===== src/rtl/round_mult_seq.sv =====
// Sequential unsigned shift-and-add multiplier. The product is rounded half up,
// FRAC_BITS fraction bits are dropped, and the result saturates to OUT_WIDTH bits.
module round_mult_seq #(
  parameter int DATA_WIDTH = 8,
  parameter int FRAC_BITS  = 3,
  parameter int OUT_WIDTH  = 8
) (
  input  logic                  clk,
  input  logic                  reset,
  input  logic [DATA_WIDTH-1:0] din_a,
  input  logic [DATA_WIDTH-1:0] din_b,
  input  logic                  din_valid,
  output logic                  din_ready,
  output logic [OUT_WIDTH-1:0]  dout,
  output logic                  dout_sat,
  output logic                  dout_valid,
  input  logic                  dout_ready
);

  localparam int PW    = 2 * DATA_WIDTH;
  localparam int RW    = PW + 1;
  localparam int EW    = (OUT_WIDTH > RW) ? OUT_WIDTH : RW;
  localparam int CNT_W = $clog2(DATA_WIDTH + 1);

  localparam logic [1:0] IDLE  = 2'd0;
  localparam logic [1:0] BUSY  = 2'd1;
  localparam logic [1:0] ROUND = 2'd2;
  localparam logic [1:0] DONE  = 2'd3;

  // 2^(FRAC_BITS-1), which collapses to zero when FRAC_BITS is 0
  localparam logic [RW-1:0] HALF = ({{(RW-1){1'b0}}, 1'b1} << FRAC_BITS) >> 1;

  logic [1:0]           state_q, state_d;
  logic [PW-1:0]        a_q, a_d;
  logic [DATA_WIDTH-1:0] b_q, b_d;
  logic [PW-1:0]        acc_q, acc_d;
  logic [CNT_W-1:0]     cnt_q, cnt_d;
  logic [OUT_WIDTH-1:0] dout_q, dout_d;
  logic                 sat_q, sat_d;

  logic [RW-1:0]        rnd_sum;
  logic [EW-1:0]        rnd_ext;
  logic [EW-1:0]        max_ext;

  always_comb begin
    rnd_sum = {1'b0, acc_q} + HALF;
    rnd_ext = '0;
    rnd_ext[RW-1:0] = rnd_sum >> FRAC_BITS;
    max_ext = '0;
    max_ext[OUT_WIDTH-1:0] = '1;
  end

  always_comb begin
    state_d = state_q;
    a_d     = a_q;
    b_d     = b_q;
    acc_d   = acc_q;
    cnt_d   = cnt_q;
    dout_d  = dout_q;
    sat_d   = sat_q;
    case (state_q)
      IDLE: begin
        if (din_valid) begin
          a_d     = {{DATA_WIDTH{1'b0}}, din_a};
          b_d     = din_b;
          acc_d   = '0;
          cnt_d   = '0;
          state_d = BUSY;
        end
      end
      BUSY: begin
        // Multiplicand shifts up while the multiplier drains LSB first
        if (b_q[0]) acc_d = acc_q + a_q;
        a_d   = a_q << 1;
        b_d   = b_q >> 1;
        cnt_d = cnt_q + 1'b1;
        if (cnt_q == CNT_W'(DATA_WIDTH - 1)) state_d = ROUND;
      end
      ROUND: begin
        if (rnd_ext > max_ext) begin
          dout_d = '1;
          sat_d  = 1'b1;
        end else begin
          dout_d = rnd_ext[OUT_WIDTH-1:0];
          sat_d  = 1'b0;
        end
        state_d = DONE;
      end
      default: begin
        if (dout_ready) state_d = IDLE;
      end
    endcase
  end

  always_ff @(posedge clk) begin
    if (reset) begin
      state_q <= IDLE;
      a_q     <= '0;
      b_q     <= '0;
      acc_q   <= '0;
      cnt_q   <= '0;
      dout_q  <= '0;
      sat_q   <= 1'b0;
    end else begin
      state_q <= state_d;
      a_q     <= a_d;
      b_q     <= b_d;
      acc_q   <= acc_d;
      cnt_q   <= cnt_d;
      dout_q  <= dout_d;
      sat_q   <= sat_d;
    end
  end

  assign din_ready  = (state_q == IDLE);
  assign dout_valid = (state_q == DONE);
  assign dout       = dout_q;
  assign dout_sat   = sat_q;

endmodule


===== config.mk =====
export PLATFORM = ihp-sg13g2
export DESIGN_NAME = round_mult_seq
export DESIGN_NICKNAME = d
export VERILOG_FILES = /design/src/rtl/round_mult_seq.sv
export SDC_FILE = /design/constraint.sdc
export NUM_CORES = 1
export LEC_CHECK = 0
export ABC_CLOCK_PERIOD_IN_PS = 2300
export BUFFER_PORTS_ARGS = -buffer_cell sg13g2_buf_2
export CORE_MARGIN = 22
export CORE_UTILIZATION = 60
export CTS_CLUSTER_DIAMETER = 150
export DETAILED_ROUTE_END_ITERATION = 8
export PLACE_DENSITY_LB_ADDON = 0.1
export SYNTH_ARGS = -nofsm -noshare
export SYNTH_HDL_FRONTEND = slang
export SYNTH_SLANG_ARGS = --single-unit

===== constraint.sdc =====
create_clock -name clk -period 2.3 [get_ports clk]
set_input_delay 0.23 -clock clk [delete_from_list [all_inputs] [get_ports clk]]
set_output_delay 0.23 -clock clk [all_outputs]
set_load 0.01 [all_outputs]

-- After elaboration in Yosys (flattened, before gate mapping)
Cells that the tools add are included.
- order comparisons: 1
- equality and inequality tests: 7
- reduce and logical (&&, ||, !) cells: 6
- $add $sub $neg: 3
- mux-type cells: 15
- operators by type and width (kind ; number):
    16-bit one-hot mux with 2 select lines ; 2
    16-bit two-way mux ; 3
    16-bit by 3-bit adder with 17-bit output, second input constant ; 1
    16-bit adder ; 1
    8-bit two-way mux ; 2
    8-bit one-hot mux with 2 select lines ; 1
    14-bit by 8-bit greater-than comparator with 1-bit output, second input constant ; 1
    4-bit one-hot mux with 2 select lines ; 1
    2-bit two-way mux ; 3
    2-bit inequality test, second input constant ; 3
    2-bit one-hot mux with 3 select lines ; 1
    3-bit AND reduction ; 2
    4-bit by 1-bit adder with 4-bit output, second input constant ; 1
    2-bit equality test, second input constant ; 2
    4-bit by 3-bit equality test with 1-bit output, second input constant ; 1
    4-bit two-way mux ; 1
    4-bit nonzero test ; 1
    2-bit by 1-bit equality test with 1-bit output, second input constant ; 1
    2-bit zero test ; 1
    2-bit AND reduction ; 1
    2-bit nonzero test ; 1
    1-bit two-way mux ; 1
- register bits: 55
- bits of input ports: 20

-- Longest topological paths before layout
- depth in word-level cells: 3
- mapped depth: 10

-- Least setup slack after synthesis
No wires, ideal clock.
- path type: register -> register
- start point: reg a_q[0]
- end point: reg acc_q[14]
- data arrival time: 1466 ps
- cell stages (with the launch flop): 10
- period minus slack after synthesis: 1586 ps
- setup slack: 714 ps
- path buffers: 0
- cell sequence: dfrbpq_1 a22oi_1 or3_1 a221oi_1 nor3_2 o21ai_1 nand3_1 xor2_1 or4_1 nand3_1
- longest elaborated chain between the ends: 3
- RTL lines (item ; RTL line ; text):
    from (decl) ; 34 ; logic [PW-1:0] a_q, a_d;
    from (signal assigned) ; 98 ; a_q <= '0;
    from (signal assigned) ; 106 ; a_q <= a_d;
    16-bit adder ; 73 ; if (b_q[0]) acc_d = acc_q + a_q;
    16-bit two-way mux ; 73 ;
    16-bit one-hot mux with 2 select lines ; 61 ; case (state_q)
    to (signal assigned) ; 100 ; acc_q <= '0;
    to (signal assigned) ; 108 ; acc_q <= acc_d;
    to (decl) ; 36 ; logic [PW-1:0] acc_q, acc_d;
Every way passes these cells. The select of a mux whose other input is x is not followed.
A chain may end at the register's enable or synchronous reset.

-- Worst setup path after layout
Same ends and word-level chain as after synthesis.

==> impl_metrics.toml <==
[cts]
clk_pin_slew_ns = 0.05
cts_resized = 0
cts_buffers = 9
cts_sinks = 55
htree_levels = 3
hold_buffers = 0
cts_setup_buffers = 0
clock_path_buffers = 2
cts_tree = "built"
clk_latency_ns = 0.24
cts-root-buf = "buf_4"

[worst_hold_path]
hold_start = "din_a[0]"
whs_endpoint = "a_q[0]$_SDFFE_PP0P_"
hold_path.class = "in2reg"
worstHoldPathCells = 3

[routing]
vias_per_cell = 5.931
finalWirelength_mm = 11.12
drcViolationCount = 0
postRouteAntennaNets = 0
routedWlPerCell_um = 21.38
dr_total_vias = 3084
drtPass1Iterations = 4
drt_iter0_drc = 183

[floorplanning]
die_h_um = 144.4
coreArea_mm2 = 0.009812
die_x_um = 144.4
start_util_pct = 61.58
die_area_mm2 = 0.02084
rows = 26
n_tap_cell = 0
pin_count = 31

[cells_and_area]
drive_above_1_share_pct = 8.269
final_cells = 520
final_nets = 541
synthToLayoutAreaGrowth_pct = 13.27
mostFrequentLayoutCells = "nor2_1, dfrbpq_1, tiehi"
antenna-diode-count = 0
final_common_cell = "nor2_1"

[timing]
fmax_mhz = 560.5
fin_crit_sh_pct = 77.57
finalClockSkew_ns = 0.003428
hold_slack_ns = 0.1895
setup_viol = 0
tightest_slew_ns = 0.3767
finalHoldViolCount = 0
min_period_ns = 1.784
rsz0062_at_grt = "false"
tns_ns = 0
maxSlewHeadroom_pct = 84.98
slew_viol_final = 0
drv_fanout = 0

[synth]
synth_area_leaders = "dfrbpq_1, nor2_1, a21oi_1"
yosys_warnings = 1
synth_top_area_share_pct = 44.60
synth_area_mm2 = 0.006042
synth_top_area_cell = "dfrbpq_1"
avgSynthCellArea_um2 = 14.39
synth-seq-area-share_pct = 44.60
ys_ff_latch = 55
postSynthCellCount = 420
synth.distinct_cells = 33
synth_ff_type = "dfrbpq_1"

[critical_path]
slowest_stage = "a221oi_1"
worst-r2r-setup-slack_ns = 0.52
cp-startpoint = "a_q[0]$_SDFFE_PP0P_"
timing.rr.end = "acc_q[14]$_SDFFE_PP0P_"
critPathMaxFanout = 6
cp_slowest_stage_delay_ns = 0.34
worstSetupPathType = "reg2reg"
path_delay_family = "simple AND/OR/NAND/NOR gates"
critPathCaptureType = "flop"
r2r-start = "a_q[0]$_SDFFE_PP0P_"
crit_chain = "a22oi_1 -> or3_1 -> a221oi_1 -> nor3_2 -> o21ai_1 -> nand3_1 -> xor2_1 -> or4_1 -> nand3_1"
required_ns = 2.42
crit_arrival_ns = 1.91
cp.buffers_inverters = 0
crit_top_cell = "nand3_1"
cp-start-kind = "flop"
worstRegToRegCells = 9

[power]
p_per_area_mw_per_mm2 = 263.1
irDropWorstVdd_uv = 4272
p_leak_uw = 0.2094
total_power_uw = 1801

[global_route]
grt_use_total_pct = 7.381
first_global_vias = 3047
antenna_found_initial = 0
grt_max_degree = 9
grt-ovfl-total = 0
grt_pass1_wl_mm = 18.01

[run_status]
status = "finished clean"

[placed_design]
port_buffers = 30
dp_hpwl_mm = 8.769
gp_congestion = 0.4989
dp.cells = 510

[run]
cap_viol_max_count = 0
[logic make-up (layout without fill, tap and decap cells)]
kind of cell	count (synthesis)	count (layout)	share of synthesized area [%]
xor gates and xnor gates	18	18	4.325
muxes	1	1	0.3003
and+or+nand+nor	185	185	25.50
buffers and inverters	43	89	5.196
other	1	55	0.1201
AOI/OAI and AO/OA	117	117	19.96
DFF	55	55	44.60
[state kept, by name, summed over array words and instances (netlist names)]
| register | count |
|---|---|
| a_q | 16 |
| acc_q | 16 |
| b_q | 8 |
| cnt_q | 4 |
| dout | 8 |
| dout_sat | 1 |
| state_q | 2 |
[worst reg2reg max path: stages, from the launching register on]
cell and delay [ns]:
dfrbpq_1 0.23, a22oi_1 0.15, or3_1 0.19, a221oi_1 0.34
nor3_2 0.12, o21ai_1 0.14, nand3_1 0.16, xor2_1 0.14
or4_1 0.17, nand3_1 0.04
[synthesized netlist by cell type (all sizes together), types with 5 or more instances]
cell type and n:
a21o 9, a21oi 44, a221oi 13, a22oi 23, and2 10, buf 21, dfrbpq 55, inv 22
nand2 50, nand3 15, nand4 5, nor2 65, nor3 14, nor4 5, o21ai 28, or2 8
xnor2 11, xor2 7
[cell type report]
| cell class | instances | area, um^2 |
|---|---|---|
| clock buffer | 9 | 130.6 |
| sequential | 55 | 2694 |
| tie | 55 | 399.2 |
| multi-input combinational | 321 | 3026 |
| timing repair buffer | 57 | 468.1 |
| inverter | 22 | 119.8 |
| fill | 502 | 2968 |
| clock inverter | 1 | 5.443 |
[worst max-delay path by stage]
| stage | cells after the start | endpoint | slack (ns) |
|---|---|---|---|
| final | 9 | acc_q[14]$_SDFFE_PP0P_ | 0.52 |
| after global placement | 9 | acc_q[14]$_SDFFE_PP0P_ | 0.60 |
| after global routing | 9 | acc_q[15]$_SDFFE_PP0P_ | 0.42 |
| after CTS | 9 | acc_q[14]$_SDFFE_PP0P_ | 0.53 |
| after floorplan | 9 | acc_q[14]$_SDFFE_PP0P_ | 0.71 |
| after detailed placement | 9 | acc_q[14]$_SDFFE_PP0P_ | 0.54 |
[per-layer routing]
metal   track usage [%]  wire, um  vias to the layer above
Metal1                -         -                     1657
Metal5                0         0                        -
Metal3            10.54      4527                       59
Metal4           0.1979       339                        0
Metal2            20.01      6252                     1368
[through the flow]
step	utilization, %	worst slack [ns]	cell area [um^2]
2_1_floorplan	-	0.7137	6434
3_3_place_gp	68.36	0.6012	6708
3_5_place_dp	68.36	0.5429	6708
4_1_cts	69.75	0.5335	6844
5_1_grt	69.75	0.4176	6844
6_report	69.75	0.5160	6844
[report_power, final]
| part | switching, uW | internal (uW) |
|---|---|---|
| clock | 197 | 146 |
| combinational | 84.4 | 43.3 |
| sequential | 15.2 | 1320 |
(Power assumes the default switching activity.)
